This design was run with a modified .lib file in place of the original IHP SG13G2 PDK's. Gate delays, capacitances and power were changed (see the excerpt below), so these are not the results of the original IHP SG13G2. The PDK's .lef, .gds and wire RC files are unchanged.

`src/rtl/channel_entry_ctrl.sv`:
```
// Remote-control channel controller: two-digit entry with timeout, CH+/CH- wrap, BCD digit outputs.
// Optional LAST_CH_EN macro adds a RECALL key (code 13) that swaps with the previously viewed channel.
module channel_entry_ctrl #(
   parameter int MIN_CH      = 1,
   parameter int MAX_CH      = 99,
   parameter int TIMEOUT_CYC = 50000000
) (
   input  logic       clk,
   input  logic       rst_n,
   input  logic       key_valid,
   input  logic [3:0] key_code,
   output logic [7:0] unit_digit,
   output logic [7:0] tens_digit,
   output logic [6:0] channel,
   output logic       ch_changed,
   output logic       entry_active
);

   localparam int CNT_W = $clog2(TIMEOUT_CYC);
   localparam logic [CNT_W-1:0] CNT_LAST = CNT_W'(TIMEOUT_CYC - 1);
   localparam logic [CNT_W-1:0] CNT_ONE  = CNT_W'(1);

   localparam logic [6:0] MIN_C     = 7'(MIN_CH);
   localparam logic [6:0] MAX_C     = 7'(MAX_CH);
   localparam logic [3:0] RST_TENS  = 4'(MIN_CH / 10);
   localparam logic [3:0] RST_UNIT  = 4'(MIN_CH % 10);

   localparam logic [0:0] ST_IDLE  = 1'b0;
   localparam logic [0:0] ST_FIRST = 1'b1;

   localparam logic [3:0] KEY_UP    = 4'd10;
   localparam logic [3:0] KEY_DOWN  = 4'd11;
   localparam logic [3:0] KEY_ENTER = 4'd12;
`ifdef LAST_CH_EN
   localparam logic [3:0] KEY_RECALL = 4'd13;
`endif

   logic [0:0]       state, state_nxt;
   logic [3:0]       pending, pending_nxt;
   logic [CNT_W-1:0] count, count_nxt;
   logic [6:0]       channel_nxt;
   logic [3:0]       tens_q, unit_q, tens_nxt, unit_nxt;
   logic [6:0]       candidate;
   logic [6:0]       ch_up_val, ch_dn_val;
   logic             is_digit, is_up, is_down, is_enter;
`ifdef LAST_CH_EN
   logic [6:0]       prev_ch;
   logic             is_recall;
`endif

   function automatic logic in_range(input logic [6:0] v);
      return (v >= MIN_C) && (v <= MAX_C);
   endfunction

   // Key decode and the wrap-around neighbours of the committed channel
   always_comb begin
      is_digit  = key_valid && (key_code <= 4'd9);
      is_up     = key_valid && (key_code == KEY_UP);
      is_down   = key_valid && (key_code == KEY_DOWN);
      is_enter  = key_valid && (key_code == KEY_ENTER);
`ifdef LAST_CH_EN
      is_recall = key_valid && (key_code == KEY_RECALL);
`endif
      ch_up_val = (channel == MAX_C) ? MIN_C : channel + 7'd1;
      ch_dn_val = (channel == MIN_C) ? MAX_C : channel - 7'd1;
      candidate = ({3'b000, pending} * 7'd10) + {3'b000, key_code};
   end

   always_comb begin
      state_nxt   = state;
      pending_nxt = pending;
      count_nxt   = count;
      channel_nxt = channel;
      case (state)
         ST_IDLE: begin
            if (is_digit) begin
               pending_nxt = key_code;
               count_nxt   = '0;
               state_nxt   = ST_FIRST;
            end else if (is_up) begin
               channel_nxt = ch_up_val;
            end else if (is_down) begin
               channel_nxt = ch_dn_val;
`ifdef LAST_CH_EN
            end else if (is_recall) begin
               channel_nxt = prev_ch;
`endif
            end
         end
         ST_FIRST: begin
            state_nxt = ST_IDLE;
            if (is_digit) begin
               if (in_range(candidate)) channel_nxt = candidate;
            end else if (is_up) begin
               channel_nxt = ch_up_val;
            end else if (is_down) begin
               channel_nxt = ch_dn_val;
            end else if (is_enter) begin
               if (in_range({3'b000, pending})) channel_nxt = {3'b000, pending};
`ifdef LAST_CH_EN
            end else if (is_recall) begin
               channel_nxt = prev_ch;
`endif
            end else if (count == CNT_LAST) begin
               // Reserved codes fall through here too, so they never stall the timeout
               if (in_range({3'b000, pending})) channel_nxt = {3'b000, pending};
            end else begin
               count_nxt = count + CNT_ONE;
               state_nxt = ST_FIRST;
            end
         end
         default: state_nxt = ST_IDLE;
      endcase

      // During entry the display shows the pending digit; otherwise the committed channel
      if (state_nxt == ST_FIRST) begin
         tens_nxt = 4'd0;
         unit_nxt = pending_nxt;
      end else begin
         tens_nxt = 4'(channel_nxt / 7'd10);
         unit_nxt = 4'(channel_nxt % 7'd10);
      end
   end

   always_ff @(posedge clk or negedge rst_n) begin
      if (!rst_n) begin
         state        <= ST_IDLE;
         pending      <= 4'd0;
         count        <= '0;
         channel      <= MIN_C;
         tens_q       <= RST_TENS;
         unit_q       <= RST_UNIT;
         ch_changed   <= 1'b0;
         entry_active <= 1'b0;
      end else begin
         state        <= state_nxt;
         pending      <= pending_nxt;
         count        <= count_nxt;
         channel      <= channel_nxt;
         tens_q       <= tens_nxt;
         unit_q       <= unit_nxt;
         ch_changed   <= (channel_nxt != channel);
         entry_active <= (state_nxt == ST_FIRST);
      end
   end

`ifdef LAST_CH_EN
   always_ff @(posedge clk or negedge rst_n) begin
      if (!rst_n) begin
         prev_ch <= MIN_C;
      end else if (channel_nxt != channel) begin
         prev_ch <= channel;
      end
   end
`endif

   assign tens_digit = {4'b0000, tens_q};
   assign unit_digit = {4'b0000, unit_q};

endmodule

```
`config.mk`:
```
export PLATFORM = ihp-sg13g2
export DESIGN_NAME = channel_entry_ctrl
export DESIGN_NICKNAME = d
export VERILOG_FILES = /design/src/rtl/channel_entry_ctrl.sv
export SDC_FILE = /design/constraint.sdc
export NUM_CORES = 1
export LEC_CHECK = 0
export BUFFER_PORTS_ARGS = -buffer_cell sg13g2_buf_2
export CELL_PAD_IN_SITES_DETAIL_PLACEMENT = 1
export CELL_PAD_IN_SITES_GLOBAL_PLACEMENT = 1
export CORE_MARGIN = 20
export CORE_UTILIZATION = 43
export DETAILED_ROUTE_END_ITERATION = 16
export HOLD_SLACK_MARGIN = 0.05
export LIB_FILES = /design/modified/sg13g2_stdcell_typ_1p20V_25C.lib
export PLACE_DENSITY = 0.8
export SYNTH_ARGS = -nofsm -noshare
export SYNTH_HDL_FRONTEND = slang
export SYNTH_SLANG_ARGS = --single-unit
export TNS_END_PERCENT = 30
```
`constraint.sdc`:
```
create_clock -name clk -period 1.76 [get_ports clk]
set_input_delay 0.088 -clock clk [delete_from_list [all_inputs] [get_ports clk]]
set_output_delay 0.088 -clock clk [all_outputs]
set_load 0.005 [all_outputs]
```
`ihp-sg13g2_excerpts/config.mk`:
```
# From ihp-sg13g2/config.mk (excerpt)
# The design's config.mk overrides what is set with ?=.
export DONT_USE_CELLS += \
sg13g2_lgcp_1 \
sg13g2_sighold \
sg13g2_slgcp_1 \
sg13g2_dfrbp_2
export IO_PLACER_V ?= Metal2
export IO_PLACER_H ?= Metal3
export MIN_ROUTING_LAYER    ?= Metal2
export MAX_ROUTING_LAYER    ?= Metal5
```
`ihp-sg13g2_excerpts/tech.lef`:
```
# From ihp-sg13g2/lef/sg13g2_tech.lef (excerpt)
LAYER Metal1
  TYPE ROUTING ;
  DIRECTION HORIZONTAL ;
  PITCH 0.42 ;
  WIDTH 0.16 ;
END Metal1
LAYER Metal2
  TYPE ROUTING ;
  DIRECTION VERTICAL ;
  PITCH 0.48 ;
  WIDTH 0.20 ;
END Metal2
LAYER Metal3
  TYPE ROUTING ;
  DIRECTION HORIZONTAL ;
  PITCH 0.42 ;
  WIDTH 0.20 ;
END Metal3
LAYER Metal4
  TYPE ROUTING ;
  DIRECTION VERTICAL ;
  PITCH 0.48 ;
  WIDTH 0.20 ;
END Metal4
LAYER Metal5
  TYPE ROUTING ;
  DIRECTION HORIZONTAL ;
  PITCH 0.42 ;
  WIDTH 0.20 ;
END Metal5
# From ihp-sg13g2/lef/sg13g2_stdcell.lef (excerpt)
SITE CoreSite
  CLASS CORE ;
  SIZE 0.48 BY 3.78 ;
END CoreSite
```
`ihp-sg13g2_excerpts/setRC.tcl`:
```
# From ihp-sg13g2/setRC.tcl (excerpt)
# Resistance in kohm and capacitance in pF, per um of wire. Final timing uses extracted values instead.
set_layer_rc -layer Metal2 -resistance 2.53519E-03 -capacitance 1.69121E-04
set_layer_rc -layer Metal3 -resistance 1.54329E-03 -capacitance 1.82832E-04
set_layer_rc -layer Metal4 -resistance 6.31424E-04 -capacitance 1.66454E-04
set_layer_rc -layer Metal5 -resistance 6.84051E-04 -capacitance 8.57431E-05
set_wire_rc -signal -resistance 2.07259E-03 -capacitance 1.73072E-04
set_wire_rc -clock -resistance 2.48603E-03 -capacitance 1.44812E-04
```
`ihp-sg13g2_excerpts/modified/cells.lib`:
```
/* modified .lib (not the original values) */
/* An excerpt, not the whole library; the values are the modified ones that the flow read. Cells:
   for some kinds of gate, the type with the most instances after synthesis of the first run. Some
   cells of the worst setup path after synthesis of the first run are included. Delay tables are
   given for some arcs of that path, cut to the rows and columns near its slews and loads. Of an
   arc's conditions, only those that set its delay on the path are kept. Further tables are
   examples, with their first few index points only. Everything else is left out. */
/* /design/modified/sg13g2_stdcell_typ_1p20V_25C.lib (modified) */
library (sg13g2_stdcell_typ_1p20V_25C) {
  delay_model : table_lookup;
  capacitive_load_unit (1,pf);
  leakage_power_unit : "1pW";
  time_unit : "1ns";
  voltage_unit : "1V";
  input_threshold_pct_fall : 50;
  input_threshold_pct_rise : 50;
  nom_voltage : 1.2;
  output_threshold_pct_fall : 50;
  output_threshold_pct_rise : 50;
  slew_lower_threshold_pct_fall : 20;
  slew_lower_threshold_pct_rise : 20;
  slew_upper_threshold_pct_fall : 80;
  slew_upper_threshold_pct_rise : 80;
  power_lut_template (POWER_7x7ds1) {
    variable_1 : input_transition_time;
    variable_2 : total_output_net_capacitance;
  }
  lu_table_template (TIMING_DELAY_7x7ds1) {
    variable_1 : input_net_transition;
    variable_2 : total_output_net_capacitance;
  }
  power_lut_template (passive_POWER_7x1ds1) {
    variable_1 : input_transition_time;
  }
  cell (sg13g2_a21oi_1) {
    area : 9.072;
    cell_leakage_power : 116.767;
    pin (Y) {
      direction : "output";
      function : "!((A1*A2)+B1)";
      max_capacitance : 0.3;
    }
    pin (A1) {
      direction : "input";
      capacitance : 0.00265225;
    }
    pin (A2) {
      direction : "input";
      capacitance : 0.00268355;
    }
    pin (B1) {
      direction : "input";
      capacitance : 0.0025329;
    }
  }
  cell (sg13g2_a221oi_1) {
    area : 14.5152;
    pin (Y) {
      direction : "output";
      function : "!((A1*A2)+(B1*B2)+C1)";
      max_capacitance : 0.3;
      timing () {
        related_pin : "C1";
        timing_sense : negative_unate;
        timing_type : combinational;
        when : "(!A1 * !A2 * B1 * !B2)";
        cell_fall (TIMING_DELAY_7x7ds1) {
          index_1 ("0.0186, 0.0966");
          index_2 ("0.001, 0.0234, 0.039");
          values ( \
            "0.0176163, 0.0536614, 0.0779282", \
            "0.0351723, 0.0862694, 0.11248" \
          );
        }
      }
    }
    pin (A1) {
      direction : "input";
      capacitance : 0.00261056;
    }
    pin (A2) {
      direction : "input";
      capacitance : 0.00264217;
    }
    pin (B1) {
      direction : "input";
      capacitance : 0.00257359;
    }
    pin (B2) {
      direction : "input";
      capacitance : 0.00265812;
    }
    pin (C1) {
      direction : "input";
      capacitance : 0.00251319;
    }
  }
  cell (sg13g2_and2_1) {
    area : 9.072;
    cell_leakage_power : 105.96;
    pin (X) {
      direction : "output";
      function : "(A*B)";
      max_capacitance : 0.3;
    }
    pin (A) {
      direction : "input";
      capacitance : 0.00266969;
    }
    pin (B) {
      direction : "input";
      capacitance : 0.00266293;
    }
  }
  cell (sg13g2_and3_1) {
    area : 12.7008;
    pin (X) {
      direction : "output";
      function : "(A*B*C)";
      max_capacitance : 0.3;
      timing () {
        related_pin : "C";
        timing_sense : positive_unate;
        timing_type : combinational;
        cell_rise (TIMING_DELAY_7x7ds1) {
          index_1 ("0.0186, 0.0966");
          index_2 ("0.001, 0.0234");
          values ( \
            "0.057661, 0.0998614", \
            "0.07392, 0.116486" \
          );
        }
      }
    }
    pin (A) {
      direction : "input";
      capacitance : 0.00266251;
    }
    pin (B) {
      direction : "input";
      capacitance : 0.00264013;
    }
    pin (C) {
      direction : "input";
      capacitance : 0.0026486;
    }
  }
  cell (sg13g2_buf_1) {
    area : 7.2576;
    cell_leakage_power : 168.785;
    pin (X) {
      direction : "output";
      function : "A";
      max_capacitance : 0.3;
    }
    pin (A) {
      direction : "input";
      capacitance : 0.00169754;
    }
  }
  cell (sg13g2_buf_2) {
    area : 9.072;
    pin (X) {
      direction : "output";
      function : "A";
      max_capacitance : 0.6;
      timing () {
        related_pin : "A";
        timing_sense : positive_unate;
        timing_type : combinational;
        cell_fall (TIMING_DELAY_7x7ds1) {
          index_1 ("0.0186, 0.0966");
          index_2 ("0.001, 0.0468, 0.078");
          values ( \
            "0.0439543, 0.088249, 0.113548", \
            "0.0700767, 0.115307, 0.140668" \
          );
        }
      }
    }
    pin (A) {
      direction : "input";
      capacitance : 0.00196444;
    }
  }
  cell (sg13g2_dfrbpq_1) {
    area : 48.9888;
    cell_leakage_power : 730.038;
    pin (Q) {
      direction : "output";
      function : "IQ";
      max_capacitance : 0.3;
      timing () {
        related_pin : "CLK";
        timing_sense : non_unate;
        timing_type : rising_edge;
        cell_fall (TIMING_DELAY_7x7ds1) {
          index_1 ("0.0186, 0.0966");
          index_2 ("0.001, 0.0234, 0.039");
          values ( \
            "0.154285, 0.209118, 0.243731", \
            "0.191894, 0.246853, 0.281603" \
          );
        }
      }
    }
    pin (CLK) {
      direction : "input";
      capacitance : 0.0026312;
      internal_power () {
        rise_power (passive_POWER_7x1ds1) {
          index_1 ("0.0186, 0.0966, 0.174");
          values ( \
            "0.015576, 0.0150313, 0.0150685" \
          );
        }
      }
    }
    pin (D) {
      direction : "input";
      capacitance : 0.00134864;
    }
    pin (RESET_B) {
      direction : "input";
      capacitance : 0.00483233;
    }
    ff (IQ,IQN) {
      clear : "RESET_B'";
      clocked_on : "CLK";
      next_state : "D";
    }
  }
  cell (sg13g2_inv_1) {
    area : 5.4432;
    cell_leakage_power : 95.1348;
    pin (Y) {
      direction : "output";
      function : "!(A)";
      max_capacitance : 0.3;
    }
    pin (A) {
      direction : "input";
      capacitance : 0.00246601;
    }
  }
  cell (sg13g2_inv_2) {
    area : 7.2576;
    pin (Y) {
      direction : "output";
      function : "!(A)";
      max_capacitance : 0.6;
      timing () {
        related_pin : "A";
        timing_sense : negative_unate;
        timing_type : combinational;
        cell_fall (TIMING_DELAY_7x7ds1) {
          index_1 ("0.0186, 0.0966");
          index_2 ("0.001, 0.0468");
          values ( \
            "0.0114198, 0.0473002", \
            "0.0225839, 0.0773843" \
          );
        }
      }
    }
    pin (A) {
      direction : "input";
      capacitance : 0.0048804;
    }
  }
  cell (sg13g2_mux2_1) {
    area : 18.144;
    cell_leakage_power : 231.559;
    pin (X) {
      direction : "output";
      function : "(!S*A0)+(S*A1)";
      max_capacitance : 0.3;
      timing () {
        related_pin : "S";
        timing_sense : negative_unate;
        timing_type : combinational;
        when : "(A0 * !A1)";
        cell_fall (TIMING_DELAY_7x7ds1) {
          index_1 ("0.0186, 0.0966");
          index_2 ("0.001, 0.0234");
          values ( \
            "0.112272, 0.165794", \
            "0.139314, 0.192778" \
          );
        }
      }
    }
    pin (A0) {
      direction : "input";
      capacitance : 0.00266933;
    }
    pin (A1) {
      direction : "input";
      capacitance : 0.00276923;
    }
    pin (S) {
      direction : "input";
      capacitance : 0.0048483;
    }
  }
  cell (sg13g2_nand2_1) {
    area : 7.2576;
    cell_leakage_power : 64.184;
    pin (Y) {
      direction : "output";
      function : "!(A*B)";
      max_capacitance : 0.3;
      timing () {
        related_pin : "A";
        timing_sense : negative_unate;
        timing_type : combinational;
        cell_rise (TIMING_DELAY_7x7ds1) {
          index_1 ("0.0186, 0.0966");
          index_2 ("0.001, 0.0234");
          values ( \
            "0.0122677, 0.0469046", \
            "0.023601, 0.069937" \
          );
        }
      }
    }
    pin (A) {
      direction : "input";
      capacitance : 0.00291479;
    }
    pin (B) {
      direction : "input";
      capacitance : 0.0030079;
    }
  }
  cell (sg13g2_nor2_1) {
    area : 7.2576;
    cell_leakage_power : 74.6312;
    pin (Y) {
      direction : "output";
      function : "!(A+B)";
      max_capacitance : 0.3;
      internal_power () {
        related_pin : "B";
        rise_power (POWER_7x7ds1) {
          index_1 ("0.0186, 0.0966, 0.174");
          index_2 ("0.001, 0.0234");
          values ( \
            "0.00322055, 0.00382292", \
            "0.00310027, 0.00345773", \
            "0.00332244, 0.00342583" \
          );
        }
      }
    }
    pin (A) {
      direction : "input";
      capacitance : 0.00319271;
    }
    pin (B) {
      direction : "input";
      capacitance : 0.00306501;
    }
  }
  cell (sg13g2_nor3_1) {
    area : 9.072;
    pin (Y) {
      direction : "output";
      function : "!(A+B+C)";
      max_capacitance : 0.3;
      timing () {
        related_pin : "B";
        timing_sense : negative_unate;
        timing_type : combinational;
        cell_rise (TIMING_DELAY_7x7ds1) {
          index_1 ("0.0186, 0.0966");
          index_2 ("0.001, 0.0234, 0.039");
          values ( \
            "0.0706155, 0.267463, 0.40286", \
            "0.0955181, 0.295905, 0.431666" \
          );
        }
      }
    }
    pin (A) {
      direction : "input";
      capacitance : 0.00316153;
    }
    pin (B) {
      direction : "input";
      capacitance : 0.00317337;
    }
    pin (C) {
      direction : "input";
      capacitance : 0.0030437;
    }
  }
  cell (sg13g2_o21ai_1) {
    area : 9.072;
    cell_leakage_power : 92.4472;
    pin (Y) {
      direction : "output";
      function : "!((A1+A2)*B1)";
      max_capacitance : 0.3;
      timing () {
        related_pin : "A2";
        timing_sense : negative_unate;
        timing_type : combinational;
        cell_rise (TIMING_DELAY_7x7ds1) {
          index_1 ("0.0186, 0.0966, 0.174");
          index_2 ("0.001, 0.0234");
          values ( \
            "0.043278, 0.160109", \
            "0.0650441, 0.186474", \
            "0.0803211, 0.212228" \
          );
        }
      }
    }
    pin (A1) {
      direction : "input";
      capacitance : 0.00242752;
    }
    pin (A2) {
      direction : "input";
      capacitance : 0.00240523;
    }
    pin (B1) {
      direction : "input";
      capacitance : 0.00231093;
    }
  }
  cell (sg13g2_or2_1) {
    area : 9.072;
    cell_leakage_power : 130.98;
    pin (X) {
      direction : "output";
      function : "(A+B)";
      max_capacitance : 0.3;
    }
    pin (A) {
      direction : "input";
      capacitance : 0.00182687;
    }
    pin (B) {
      direction : "input";
      capacitance : 0.00169987;
    }
  }
  cell (sg13g2_or4_1) {
    area : 14.5152;
    pin (X) {
      direction : "output";
      function : "(A+B+C+D)";
      max_capacitance : 0.3;
      timing () {
        related_pin : "A";
        timing_sense : positive_unate;
        timing_type : combinational;
        cell_fall (TIMING_DELAY_7x7ds1) {
          index_1 ("0.0186, 0.0966");
          index_2 ("0.001, 0.0234");
          values ( \
            "0.160239, 0.235031", \
            "0.182759, 0.257532" \
          );
        }
      }
    }
    pin (A) {
      direction : "input";
      capacitance : 0.00191501;
    }
    pin (B) {
      direction : "input";
      capacitance : 0.00184789;
    }
    pin (C) {
      direction : "input";
      capacitance : 0.00182365;
    }
    pin (D) {
      direction : "input";
      capacitance : 0.00176289;
    }
  }
  cell (sg13g2_tielo) {
    area : 7.2576;
    cell_leakage_power : 59.5834;
    pin (L_LO) {
      direction : "output";
      function : "0";
    }
  }
  cell (sg13g2_xnor2_1) {
    area : 14.5152;
    cell_leakage_power : 179.186;
    pin (Y) {
      direction : "output";
      function : "!(A^B)";
      max_capacitance : 0.3;
      timing () {
        related_pin : "B";
        timing_sense : positive_unate;
        timing_type : combinational;
        when : "A";
        cell_fall (TIMING_DELAY_7x7ds1) {
          index_1 ("0.0186, 0.0966, 0.174");
          index_2 ("0.001, 0.0234, 0.039");
          values ( \
            "0.0625877, 0.141975, 0.197326", \
            "0.0904435, 0.17193, 0.227473", \
            "0.108531, 0.191024, 0.246548" \
          );
        }
      }
      internal_power () {
        related_pin : "B";
        rise_power (POWER_7x7ds1) {
          index_1 ("0.0186, 0.0966, 0.174");
          index_2 ("0.001, 0.0234");
          values ( \
            "0.0120911, 0.0120408", \
            "0.0115786, 0.0118182", \
            "0.011587, 0.0118394" \
          );
        }
      }
    }
    pin (A) {
      direction : "input";
      capacitance : 0.00522826;
    }
    pin (B) {
      direction : "input";
      capacitance : 0.00473213;
    }
  }
}
```
# results with the modified .lib
The excerpt's cells in the synthesized netlist of the first run:

Instances and area
* nor2_1: count 56, total area 406.4 µm²
* dfrbpq_1: count 47, total area 2302.5 µm²
* o21ai_1: count 44, total area 399.2 µm²
* a21oi_1: count 39, total area 353.8 µm²
* nand2_1: count 37, total area 268.5 µm²
* xnor2_1: count 28, total area 406.4 µm²
* buf_1: count 26, total area 188.7 µm²
* nor3_1: count 25, total area 226.8 µm²
* inv_1: count 15, total area 81.6 µm²
* buf_2: count 14, total area 127.0 µm²
* a221oi_1: count 11, total area 159.7 µm²
* and2_1: count 11, total area 99.8 µm²
* and3_1: count 8, total area 101.6 µm²
* or2_1: count 8, total area 72.6 µm²
* mux2_1: count 7, total area 127.0 µm²
* inv_2: count 4, total area 29.0 µm²
* or4_1: count 1, total area 14.5 µm²
* tielo: count 1, total area 7.3 µm²
* other types (22): count 167, total area 2144.2 µm²
* all cells: count 549, total area 7516.6 µm²

Slew, load and delay along the worst setup path after synthesis of the first run:

Ideal clock, no wire load.

* path kind: flip-flop to flip-flop
* clock arrival at the launching flip-flop: 0.0000 ns

Arc by arc
* dfrbpq_1: arc CLK to Q, edge in and out rise to fall, input transition 0.0000 ns, load capacitance 0.0019 pF, cell delay 0.1476 ns
* buf_2: arc A to X, edge in and out fall to fall, input transition 0.0172 ns, load capacitance 0.0148 pF, cell delay 0.0568 ns
* xnor2_1: arc B to Y, edge in and out fall to fall, input transition 0.0256 ns, load capacitance 0.0136 pF, cell delay 0.1097 ns
* nor3_2: arc A to Y, edge in and out fall to rise, input transition 0.0854 ns, load capacitance 0.0068 pF, cell delay 0.1163 ns
* or2_1: arc A to X, edge in and out rise to rise, input transition 0.0813 ns, load capacitance 0.0029 pF, cell delay 0.0790 ns
* buf_4: arc A to X, edge in and out rise to rise, input transition 0.0215 ns, load capacitance 0.0148 pF, cell delay 0.0603 ns
* mux2_1: arc S to X, edge in and out rise to fall, input transition 0.0233 ns, load capacitance 0.0027 pF, cell delay 0.1179 ns
* buf_4: arc A to X, edge in and out fall to fall, input transition 0.0277 ns, load capacitance 0.0168 pF, cell delay 0.0560 ns
* o21ai_1: arc A2 to Y, edge in and out fall to rise, input transition 0.0203 ns, load capacitance 0.0027 pF, cell delay 0.0526 ns
* and3_1: arc C to X, edge in and out rise to rise, input transition 0.0477 ns, load capacitance 0.0065 pF, cell delay 0.0742 ns
* buf_8: arc A to X, edge in and out rise to rise, input transition 0.0262 ns, load capacitance 0.0222 pF, cell delay 0.0488 ns
* inv_2: arc A to Y, edge in and out rise to fall, input transition 0.0179 ns, load capacitance 0.0095 pF, cell delay 0.0180 ns
* nor3_1: arc B to Y, edge in and out fall to rise, input transition 0.0135 ns, load capacitance 0.0026 pF, cell delay 0.0829 ns
* a221oi_1: arc C1 to Y, edge in and out rise to fall, input transition 0.0737 ns, load capacitance 0.0019 pF, cell delay 0.0319 ns
* or4_1: arc A to X, edge in and out fall to fall, input transition 0.0444 ns, load capacitance 0.0023 pF, cell delay 0.1719 ns
* o21ai_1: arc A2 to Y, edge in and out fall to rise, input transition 0.0342 ns, load capacitance 0.0013 pF, cell delay 0.0494 ns

* arrival: 1.2733 ns
* data required time: 1.6381 ns
* slack: 0.3648 ns

# results with the modified .lib
==> impl_results.md, run 1 <==
* Critical path type: reg2reg
* Inserted Diodes at 0
* Cell family with most CP delay: simple AND/OR/NAND/NOR gates
* Global placement routability congestion at a little over 0.5
* Layout area overhead at 2.317%
* Critical-path maximum fanout at 7
* Required @ worst endpoint at approximately 1.8 ns
* Setup TNS at 0 ns
* Cts hold-fix bufs at 0
* Final hold vios at 0
* DR pass1 iterations at 5
* Clk_skew at about 0.0061 ns
* Worst Hold Class: in2async
* Reg clk slew, reported paths at around 0.030 ns
* Metal2 wire length at 9153 um
* Skew-Pair Late Insertion Delay at 0.15 ns
* Largest net degree at the start of global routing at 9
* Critical Path End: unit_q[1]$_DFF_PN0_
* Critical Path Start: pending[1]$_DFF_PN0_
* Metal4 WL at about 600 um
* FF-to-FF Start: pending[1]$_DFF_PN0_
* Yosys warnings at 1
* Relative slew slack at 89.64%
* # rows at 34
* Remaining antenna violation count after routing at 0
* CTS buffer count at 9
* Worst reg2reg path depth at 14
* Actual slew at the worst max-slew pin at 0.2597 ns
* Die ar. at between 0.02 and 0.03 mm^2
* Crit start category: flip-flop
* Sum of buffers and inverters on the critical path at 3
* Area of the multi-input gates at 0.004258 mm^2
* Share of cells above drive strength 1 at about 13%
* Outcome: completed
* Port-buffer cells at 23
* Reg2reg end: unit_q[1]$_DFF_PN0_
* Die Wd at around 170 um
* N_taps at 0
* Number of library cell types mapped by synthesis at 40
* Core region area at ~0.017 mm^2
* Leak at between 500 and 600 nW
* Vias/cell at roughly 6.9
* PD cells at 763.7 mW/mm^2
* H-tree Lvls at 3
* Final setup violation count at 0
* Register area at around 0.0023 mm^2
* Worst Setup End Kind: flip-flop
* Routed WL at between 15000 and 20000 um
* Final min period at 1.683 ns
* Initial antenna violation count at 0
* Fmax at 594.3 MHz
* Routed vias at 4162
* WL Metal3 at 7933 um
* Share of the yosys chip area belonging to registers at 30.63%
* Number of global-route vias before repair at roughly 4100
* Period utilization at 95.61%
* DR iter-0 viols at 362
* Max-fanout violation count at 0
* Nets at 608
* Wire length per cell at just under 30 um
* Final HPWL DP at 14100 um
* Crit path DAT at ~1.7 ns
* #FFs+latches synth at 47
* Initial core utilization at between 40 and 50%
* Drt drc at 0
* CTS tree: done
* CTS Root Cell: buf_4
* Overall die height at around 170 um
* IO Pins at 32
* CP max stage cell: dfrbpq_2
* Critical Path Max Stage Delay at 0.23 ns
* RSZ-0062 raised after global routing: true
* GRT overflow at 0
* Power, Total at between 5 and 6 mW
* GRT Total Usage at ~8.1%
* Flop-to-flop setup slack at between 0.07 and 0.08 ns
* Max Cap Viol at 0
* Peak supply drop at roughly 9.0 mV
* Mapped cell area at roughly 0.0075 mm^2
* First-pass GRT wire length at between 20000 and 30000 um
* Final Max Tran Viols at 0
* Clk sink count at 47
* Worst path depth at 14
* Clock Path Buffers at 2
* Cells along the critical path: buf_1, a21oi_1, a21oi_1, a21oi_1, or2_1, mux2_1, o21ai_1, and3_1, inv_2, buf_1, nor3_1, a22oi_1, and4_1, a221oi_1
* Synth Instances at approximately 550
* Crit-path most repeated cell: a21oi_1
* Syn Area/Cell at approximately 14 um^2
* Fillers at approximately 1300
==> per-stage QoR <==
stage / setup WS, ns / std cells / area [um^2] / util (%) / hold slack [ns]
5_1_grt: -0.04007 / 600 / 7691 / 45.34 / 0.09965
3_5_place_dp: 0.02870 / 579 / 7430 / 43.80 / 0.2614
2_1_floorplan: 0.3648 / 556 / 7568 / - / 0.1850
6_report: 0.07732 / 600 / 7691 / 45.34 / 0.1121
3_3_place_gp: 0.07457 / 579 / 7430 / 43.80 / 0.2529
4_1_cts: 0.002294 / 589 / 7575 / 44.65 / 0.09619
==> metal layers <==
layer   vias to the layer above  global-route usage, %  share of wire (%)
Metal5                        -                      0              0.062
Metal2                     2008                  20.10                 52
Metal3                      117                  12.89                 45
Metal4                        2                0.06217                3.4
Metal1                     2035                      -                  -
==> cells in the final DEF, fill, tap and decap left out, types with 3 or more instances in the layout <==
| cell | n |
|---|---|
| mux2_1 | 7 |
| and2_1 | 11 |
| and3_1 | 7 |
| nand2_1 | 37 |
| buf_2 | 27 |
| o21ai_1 | 44 |
| nand4_1 | 20 |
| nor4_2 | 5 |
| nor4_1 | 10 |
| dfrbpq_1 | 43 |
| xnor2_1 | 28 |
| a221oi_1 | 11 |
| inv_4 | 3 |
| nor2_2 | 8 |
| nor2b_1 | 5 |
| dfrbpq_2 | 4 |
| xor2_1 | 13 |
| nand3_1 | 30 |
| inv_1 | 14 |
| nand2b_1 | 5 |
| a21oi_1 | 39 |
| inv_2 | 5 |
| or2_1 | 8 |
| nor3_1 | 25 |
| nor3_2 | 6 |
| a22oi_1 | 12 |
| tielo | 8 |
| nor2_1 | 56 |
| a21o_1 | 7 |
| buf_4 | 10 |
| buf_1 | 73 |
| and4_1 | 7 |
==> sequential cells by signal, indices dropped and copies added, names as in the netlist <==
name	count
count	26
channel	7
pending	4
tens_q	4
unit_q	4
ch_changed	1
state	1
==> how the worst min path moves through the flow <==
stage / cells after the start / slack (ns) / end / from
2_1_floorplan: 0 / 0.19 / ch_changed$_DFF_PN0_ / rst_n
3_3_place_gp: 3 / 0.25 / pending[0]$_DFF_PN0_ / key_code[0]
3_5_place_dp: 3 / 0.26 / pending[0]$_DFF_PN0_ / key_code[0]
4_1_cts: 3 / 0.1 / pending[0]$_DFF_PN0_ / key_code[0]
5_1_grt: 1 / 0.1 / count[14]$_DFFE_PN0P_ / rst_n
6_report: 1 / 0.11 / count[14]$_DFFE_PN0P_ / rst_n
==> Yosys cell counts <==
library cell / count / share of area [%]
buf_16: 2 / 1.2
nor3_2: 6 / 1.3
a21oi_2: 2 / 0.39
inv_1: 15 / 1.1
xor2_1: 13 / 2.5
or2_1: 8 / 0.97
nand2b_2: 1 / 0.19
nor2b_1: 5 / 0.60
mux2_1: 7 / 1.7
nand3b_1: 2 / 0.34
nand2b_1: 5 / 0.60
inv_4: 3 / 0.43
or3_1: 1 / 0.17
inv_2: 4 / 0.39
tielo: 1 / 0.097
nor2_2: 8 / 1.2
a21o_1: 7 / 1.2
nand2_2: 2 / 0.29
buf_1: 26 / 2.5
and4_1: 7 / 1.4
nor3_1: 25 / 3.0
nand2_1: 37 / 3.6
nor4_1: 12 / 1.7
a221oi_1: 11 / 2.1
dfrbpq_1: 47 / 31
and2_1: 11 / 1.3
xnor2_1: 28 / 5.4
nor2b_2: 2 / 0.34
o21ai_1: 44 / 5.3
nand3_1: 30 / 3.6
or4_1: 1 / 0.19
nand4_1: 20 / 2.9
nor2_1: 56 / 5.4
nor4_2: 3 / 0.87
a21oi_1: 39 / 4.7
buf_4: 16 / 3.1
buf_8: 8 / 2.5
and3_1: 8 / 1.4
a22oi_1: 12 / 1.7
buf_2: 14 / 1.7
==> what timing repair did <==
item	in CTS	in global routing
gates resized for setup	0	10
setup endpoints to repair	0	6
setup buffers	0	11
==> logic make-up (layout without fill, tap and decap cells) <==
family / count (synthesis) / after routing / synth area share, %
flops: 47 / 47 / 30.63
xor+xnor: 41 / 41 / 7.917
mux: 7 / 7 / 1.690
simple gates: 250 / 250 / 31.31
compound gates: 115 / 115 / 15.44
other cells: 1 / 8 / 0.09655
buf+inv: 88 / 132 / 12.91
==> final cells by class <==
type	instances	share of cell area, %
inverter	22	1.887
clock buffer	10	1.887
tie	8	0.7549
sequential	47	30.03
multi-input combinational	413	55.37
timing repair buffer	100	10.07
==> where the power goes <==
| part | switching [mW] | internal (mW) | total [mW] |
|---|---|---|---|
| registers | 0.150 | 2.48 | 2.63 |
| logic | 1.47 | 1.24 | 2.72 |
| clock network | 0.224 | 0.301 | 0.526 |
No activity file was read; power rests on OpenSTA's default activity.
==> run 2, diff against run 1 <==
Settings changed: RECOVER_POWER from default to 25.
# results with the modified .lib
==> run 2 against run 1 <==
Compared with the run above:
- clock power is essentially flat
- sequential power is essentially flat
- non-clock buffer count is the same
- total power shrank 0.31%
- register-to-register slack is essentially flat
- wire length is essentially flat
- worst hold slack lost 0.0018 ns
- critical endpoint unchanged
- highest routed layer is now Metal4
==> impl_results.md, run 2 (synthesis results as in run 1) <==
* DR iter-0 viols at 362 (unchanged)
* Critical Path Max Stage Delay at 0.23 ns (about the same)
* Max-fanout violation count at 0 (unchanged)
* Pre-CTS WS at 0.02870 ns (unchanged)
* Fillers at 1292 (was 1291)
* RSZ-0062 raised after global routing: true (unchanged)
* Most common cell after layout, fill and taps aside: buf_1 (unchanged)
* CTS buffer count at 9 (unchanged)
* Peak supply drop at 8.731 mV (was 9.000 mV)
* Die Wd at 172.2 um (unchanged)
* HP Start: key_code[0]
* Final min period at 1.681 ns (was 1.683 ns)
* Final hold vios at 0 (unchanged)
* N_taps at 0 (unchanged)
* Most frequent cells in the layout: buf_1, nor2_1, o21ai_1, dfrbpq_1, a21oi_1 (unchanged)
* GRT overflow at 0 (unchanged)
* PD cells at 762.6 mW/mm^2 (was 763.7 mW/mm^2)
* Metal4 WL at 646 um (was 599 um)
* Setup ws final at 0.07873 ns (was 0.07732 ns)
* Port-buffer cells at 23 (unchanged)
* Leak at 568.0 nW (was 567.6 nW)
* Nets at 608 (unchanged)
* Biggest regs: count x26, channel x7 (unchanged)
* Final setup violation count at 0 (unchanged)
* Clk_skew at 0.006063 ns (was 0.006067 ns)
* Cts hold-fix bufs at 0 (unchanged)
* Crit path DAT at 1.69 ns (about the same)
* CTS tree: done (unchanged)
* H-tree Lvls at 3 (unchanged)
* Number of flip-flops under the largest register name at 26 (unchanged)
* Reg with most FFs: count (unchanged)
* Inserted Diodes at 0 (unchanged)
* Critical path type: reg2reg (unchanged)
* Clk sink count at 47 (unchanged)
* IO Pins at 32 (unchanged)
* Critical Path Start: pending[1]$_DFF_PN0_ (unchanged)
* DR pass1 iterations at 5 (unchanged)
* Power, Total at 5.856 mW (was 5.874 mW)
* Initial antenna violation count at 0 (unchanged)
* Remaining antenna violation count after routing at 0 (unchanged)
* Largest net degree at the start of global routing at 9 (unchanged)
* FF-to-FF Start: pending[1]$_DFF_PN0_ (unchanged)
* Outcome: completed (unchanged)
* Metal2 wire length at 9112 um (was 9153 um)
* Routed WL at 17700 um (about the same)
* Routed vias at 4148 (was 4162)
* Layout area overhead at 2.148% (was 2.317%)
* Reg clk slew, reported paths at 0.03 ns (about the same)
* Wire length per cell at 29.50 um (about the same)
* # rows at 34 (unchanged)
* Cells along the critical path: buf_1, a21oi_1, a21oi_1, a21oi_1, or2_1, mux2_1, o21ai_1, and3_1, inv_2, buf_1, nor3_1, a22oi_1, and4_1, a221oi_1 (unchanged)
* Period utilization at 95.53% (was 95.61%)
* First-pass GRT wire length at 27650 um (unchanged)
* Overall die height at 172.2 um (unchanged)
* Actual slew at the worst max-slew pin at 0.2597 ns (unchanged)
* Global placement routability congestion at 0.5113 (unchanged)
* Relative slew slack at 89.64% (unchanged)
* Critical-path maximum fanout at 7 (unchanged)
* CTS Root Cell: buf_4 (unchanged)
* CP max stage cell: dfrbpq_2 (unchanged)
* Number of global-route vias before repair at 4137 (unchanged)
* WL Metal3 at 7942 um (was 7933 um)
* GRT Total Usage at 8.059% (unchanged)
* Worst Setup End Kind: flip-flop (unchanged)
* Worst Hold Class: in2reg (was in2async)
* Initial core utilization at 44.31% (unchanged)
* Sum of buffers and inverters on the critical path at 3 (unchanged)
* Share of cells above drive strength 1 at 11.50% (was 12.67%)
* Crit start category: flip-flop (unchanged)
* Final HPWL DP at 14100 um (unchanged)
* Skew-Pair Late Insertion Delay at 0.15 ns (about the same)
* Core region area at 0.01696 mm^2 (unchanged)
* Final Max Tran Viols at 0 (unchanged)
* Fmax at 594.8 MHz (was 594.3 MHz)
* Vias/cell at 6.913 (was 6.937)
* Drt drc at 0 (unchanged)
* Cell family with most CP delay: simple AND/OR/NAND/NOR gates (unchanged)
* Max Cap Viol at 0 (unchanged)
* Clock Path Buffers at 2 (unchanged)
* Required @ worst endpoint at 1.77 ns (about the same)
* Crit-path most repeated cell: a21oi_1 (unchanged)
* Die ar. at 0.02966 mm^2 (unchanged)
## run 2: cell types whose count changed in the layout (fill, tap and decap cells not counted)
cell | previous run | this run
buf_1 | 73 | 80
buf_2 | 27 | 20
## run 2: path summary, 6_finish.rpt
path,to,slack (ns),depth (start not counted)
setup / recovery,unit_q[1]$_DFF_PN0_,0.08,14
hold / removal,pending[0]$_DFF_PN0_,0.11,3
setup reg to reg,unit_q[1]$_DFF_PN0_,0.08,14
hold reg to reg,count[17]$_DFFE_PN0P_,0.29,2
max in group asynchronous,count[1]$_DFFE_PN0P_,1.06,4
min in group asynchronous,count[14]$_DFFE_PN0P_,0.15,1
## run 2: tightest hold or removal path, delay by kind of cell
family,cells,cell delay [ns]
buf+inv,1,0.06
compound gates,1,0.05
simple gates,1,0.02
## run 2: where the power goes
part,total (mW),internal [mW],switching (mW)
clock,0.526,0.301,0.224
combinational,2.70,1.23,1.47
sequential,2.63,2.48,0.150
## run 2: through the flow
step	hold slack (ns)	utilization [%]	TNS [ns]	cell area [um^2]	instances
after floorplan	0.1850	-	0	7568	556
after global placement	0.2529	43.80	0	7430	579
after detailed placement	0.2614	43.80	0	7430	579
after CTS	0.09619	44.65	0	7575	589
after global routing	0.1012	45.26	-0.06215	7679	600
final	0.1103	45.26	0	7679	600
## run 2: what timing repair did
action,in CTS,in global routing
gates resized for setup,0,10
setup buffers,0,11
hold endpoints to repair,0,0
endpoints found under the setup margin,0,6
## run 2: final cells by class
| class | count | area, um^2 | area share (%) |
|---|---|---|---|
| repair buffers | 100 | 762.0 | 9.924 |
| tie cells | 8 | 58.06 | 0.7561 |
| clock buffers | 10 | 145.2 | 1.890 |
| inverters | 22 | 145.2 | 1.890 |
| flip-flops and latches | 47 | 2310 | 30.08 |
| multi-input cells | 413 | 4258 | 55.46 |
## run 2: layer usage
layer   global-route usage, %  part of all wire, %
Metal4                0.06217                  3.6
Metal2                  20.10                   51
Metal5                      0                    0
Metal3                  12.89                   45
==> run 3, diff against run 2 <==
Settings changed: ABC_AREA from default to 1, PLACE_DENSITY 0.8 to 0.83.
# results with the modified .lib
==> run 3 against run 2 <==
Compared with the run above:
- die area decreased by 8.7%
- area after synthesis is 11% lower
- synthesized cell count up 3.6%
- first-iteration DRC count shrank 57%
- non-clock buffer count shrank 61
- clock skew fell by 0.0036 ns
- sequential cell count unchanged
- setup slack improved by 0.13 ns
- sequential share of layout area grew 3.7 points
- critical path type unchanged
==> impl_results.md, run 3 <==
* Largest family of logic cells by synthesized area: simple AND/OR/NAND/NOR gates (unchanged)
* Design area at 0.006824 mm^2 (was 0.007679 mm^2)
* DR iter-0 viols at 156 (was 362)
* Routed WL at 13310 um (was 17700 um)
* Crit start category: flip-flop (unchanged)
* Critical path type: reg2reg (unchanged)
* Required @ worst endpoint at 1.80 ns (was 1.77 ns)
* Final HPWL DP at 11120 um (was 14100 um)
* CTS Root Cell: buf_4 (unchanged)
* Layout area overhead at 2.312% (was 2.148%)
* GRT Total Usage at 6.927% (was 8.059%)
* Setup ws final at 0.2056 ns (was 0.07873 ns)
* Inserted Diodes at 0 (unchanged)
* Crit-path most repeated cell: nand2_2 (was a21oi_1)
* H-tree Lvls at 3 (unchanged)
* Share of cells above drive strength 1 at 16.13% (was 11.50%)
* Worst Hold Class: in2reg (unchanged)
* Pre-CTS WS at 0.2080 ns (was 0.02870 ns)
* Crit path DAT at 1.60 ns (was 1.69 ns)
* First-pass GRT wire length at 21850 um (was 27650 um)
* Period utilization at 88.32% (was 95.53%)
* CTS buffer count at 9 (unchanged)
* Share of the yosys chip area belonging to registers at 34.52% (was 30.63%)
* Wire length per cell at 22.36 um (was 29.50 um)
* Setup TNS at 0 ns (unchanged)
* Core region area at 0.01504 mm^2 (was 0.01696 mm^2)
* Max Cap Viol at 0 (unchanged)
* Largest net degree at the start of global routing at 9 (unchanged)
* Reg with most FFs: count (unchanged)
* #FFs+latches synth at 47 (unchanged)
* Comb pwr share at 36.3% (was 46.1%)
* Xor/xnor share of the synthesized area at 1.959% (was 7.917%)
* Critical-path maximum fanout at 6 (was 7)
* RSZ-0062 raised after global routing: false (was true)
* Number of global-route vias before repair at 3464 (was 4137)
* Global placement routability congestion at 0.4845 (was 0.5113)
* WL Metal3 at 5020 um (was 7942 um)
* N_taps at 0 (unchanged)
* Seq pwr share at 53.3% (was 44.9%)
* Switching share of power at 29.01% (was 31.52%)
* Resized cells post-CTS at 0 (unchanged)
* Drt drc at 0 (unchanged)
* Worst Setup End Kind: flip-flop (unchanged)
* Worst hold slack at 0.1251 ns (was 0.1103 ns)
* Reg clk slew, reported paths at 0.03 ns (about the same)
* Clk_skew at 0.002428 ns (was 0.006063 ns)
* Final Max Tran Viols at 0 (unchanged)
* Cts hold-fix bufs at 0 (unchanged)
* Outcome: completed (unchanged)
* CP max stage cell: dfrbpq_1 (was dfrbpq_2)
* Metal2 wire length at 8005 um (was 9112 um)
* Cell with the most instances after synthesis: nand2_1 (was nor2_1)
* Initial antenna violation count at 0 (unchanged)
* Die ar. at 0.02708 mm^2 (was 0.02966 mm^2)
* Skew-Pair Late Insertion Delay at 0.15 ns (about the same)
* Placed inst area at 0.006686 mm^2 (was 0.007430 mm^2)
* # rows at 32 (was 34)
* CTS tree: done (unchanged)
* Post-CTS setup buffer count at 0 (unchanged)
* Number of library cell types mapped by synthesis at 24 (was 40)
* Top_reg_cell synth: dfrbpq_1 (unchanged)
* Max-fanout violation count at 0 (unchanged)
* Simple-gate share of the synthesized area at 41.24% (was 31.31%)
* Mapped cell area at 0.006670 mm^2 (was 0.007517 mm^2)
* Vias/cell at 5.699 (was 6.913)
* IO Pins at 32 (unchanged)
* Die Wd at 164.5 um (was 172.2 um)
* Relative slew slack at 93.15% (was 89.64%)
* Most frequent cells in the layout: nand2_1, inv_1, nand3_1, dfrbpq_1, nand2_2 (was buf_1, nor2_1, o21ai_1, dfrbpq_1, a21oi_1)
* Initial core utilization at 44.35% (was 44.31%)
* DR pass1 iterations at 4 (was 5)
* Sw Pwr at 1.441 mW (was 1.846 mW)
* Number of flip-flops under the largest register name at 26 (unchanged)
* Most common cell after layout, fill and taps aside: nand2_1 (was buf_1)
* Syn Area/Cell at 11.72 um^2 (was 13.69 um^2)
* Main area contributors after synthesis: dfrbpq_1, nand2_1, inv_1 (was dfrbpq_1, nor2_1, xnor2_1)
* Overall die height at 164.5 um (was 172.2 um)
* Clock Path Buffers at 2 (unchanged)
* Post-synthesis mux area share at 0% (was 1.690%)
* Final min period at 1.554 ns (was 1.681 ns)
* Synth area leader: dfrbpq_1 (unchanged)
* Metal4 WL at 281 um (was 646 um)
* Biggest regs: count x26, channel x7 (unchanged)
* Clk sink count at 47 (unchanged)
* Critical Path Max Stage Delay at 0.26 ns (was 0.23 ns)
* Port-buffer cells at 23 (unchanged)
* Int Pwr at 3.524 mW (was 4.010 mW)
* PD cells at 727.6 mW/mm^2 (was 762.6 mW/mm^2)
* Final hold vios at 0 (unchanged)
* Leak at 490.7 nW (was 568.0 nW)
* Synth top area share at 34.52% (was 30.63%)
* Clk pwr share at 10.4% (was 9.0%)
* Peak supply drop at 9.752 mV (was 8.731 mV)
* Nets at 603 (was 608)
* Actual slew at the worst max-slew pin at 0.1717 ns (was 0.2597 ns)
* Remaining antenna violation count after routing at 0 (unchanged)
* Synth Instances at 569 (was 549)
* Fmax at 643.3 MHz (was 594.8 MHz)
* Routed vias at 3391 (was 4148)
* GRT overflow at 0 (unchanged)
* Final setup violation count at 0 (unchanged)
* Top sig layer: Metal4 (unchanged)
* Post-synthesis compound-gate area fraction at 5.413% (was 15.44%)
* Post-synth top cells: nand2_1, inv_1, nand3_1 (was nor2_1, dfrbpq_1, o21ai_1)
* Yosys warnings at 1 (unchanged)
run 3: cell types whose count changed after synthesis, sizes merged, moves of 33 or more:
cell,delta
a21oi,-33
nand3,+34
inv,+109
buf,-36
nor2,-63
nand2,+157
run 3: metal layers:
layer | GRT usage (%) | vias to the layer above
Metal5 | 0 | -
Metal4 | 0 | 0
Metal3 | 9.203 | 58
Metal2 | 19.76 | 1528
Metal1 | - | 1805
run 3: path summary, 6_finish.rpt:
path	startpoint	to	slack, ns	cells after the start
max in group asynchronous	rst_n	unit_q[1]$_DFF_PN0_	1.23	3
hold / removal	key_code[3]	pending[3]$_DFF_PN0_	0.13	3
min in group asynchronous	rst_n	tens_q[1]$_DFF_PN0_	0.14	1
hold reg to reg	count[3]$_DFFE_PN0P_	count[3]$_DFFE_PN0P_	0.26	2
setup reg to reg	pending[2]$_DFF_PN0_	unit_q[2]$_DFF_PN0_	0.21	33
setup / recovery	pending[2]$_DFF_PN0_	unit_q[2]$_DFF_PN0_	0.21	33
run 3: area by class of cell:
| class | count | area (um^2) |
|---|---|---|
| multi-input combinational | 360 | 3242 |
| timing repair buffer | 39 | 317.5 |
| sequential | 47 | 2302 |
| fill | 1186 | 8214 |
| inverter | 131 | 758.4 |
| tie | 8 | 58.06 |
| clock buffer | 10 | 145.2 |
run 3: through the flow:
step / std cells / util (%) / power [mW]
3_5_place_dp: 585 / 44.46 / 4.484
5_1_grt: 595 / 45.38 / 5.286
2_1_floorplan: 576 / - / 4.057
4_1_cts: 595 / 45.43 / 5.005
3_3_place_gp: 585 / 44.46 / 4.383
6_report: 595 / 45.38 / 4.965
run 3: power groups by stage:
| stage | clock (mW) | combinational (mW) | sequential (mW) |
|---|---|---|---|
| after detailed placement | 0 | 1.82 | 2.66 |
| final | 0.519 | 1.80 | 2.64 |
| after floorplan | 0 | 1.50 | 2.56 |
| after CTS | 0.534 | 1.83 | 2.65 |
| after global routing | 0.567 | 2.05 | 2.67 |
| after global placement | 0 | 1.72 | 2.66 |
run 3: kinds of logic (layout without fill, tap and decap cells):
| family | count (synthesis) | count (layout) |
|---|---|---|
| and+or+nand+nor | 314 | 314 |
| buffers and inverters | 161 | 180 |
| DFF | 47 | 47 |
| AOI/OAI and AO/OA | 37 | 37 |
| xor gates and xnor gates | 9 | 9 |
| other | 1 | 8 |
run 3: critical path, delay by kind of cell, from the launching register on:
| kind | cells | cell delay [ns] |
|---|---|---|
| simple gates | 26 | 0.86 |
| buf+inv | 6 | 0.21 |
| compound gates | 1 | 0.10 |
| flops | 1 | 0.26 |
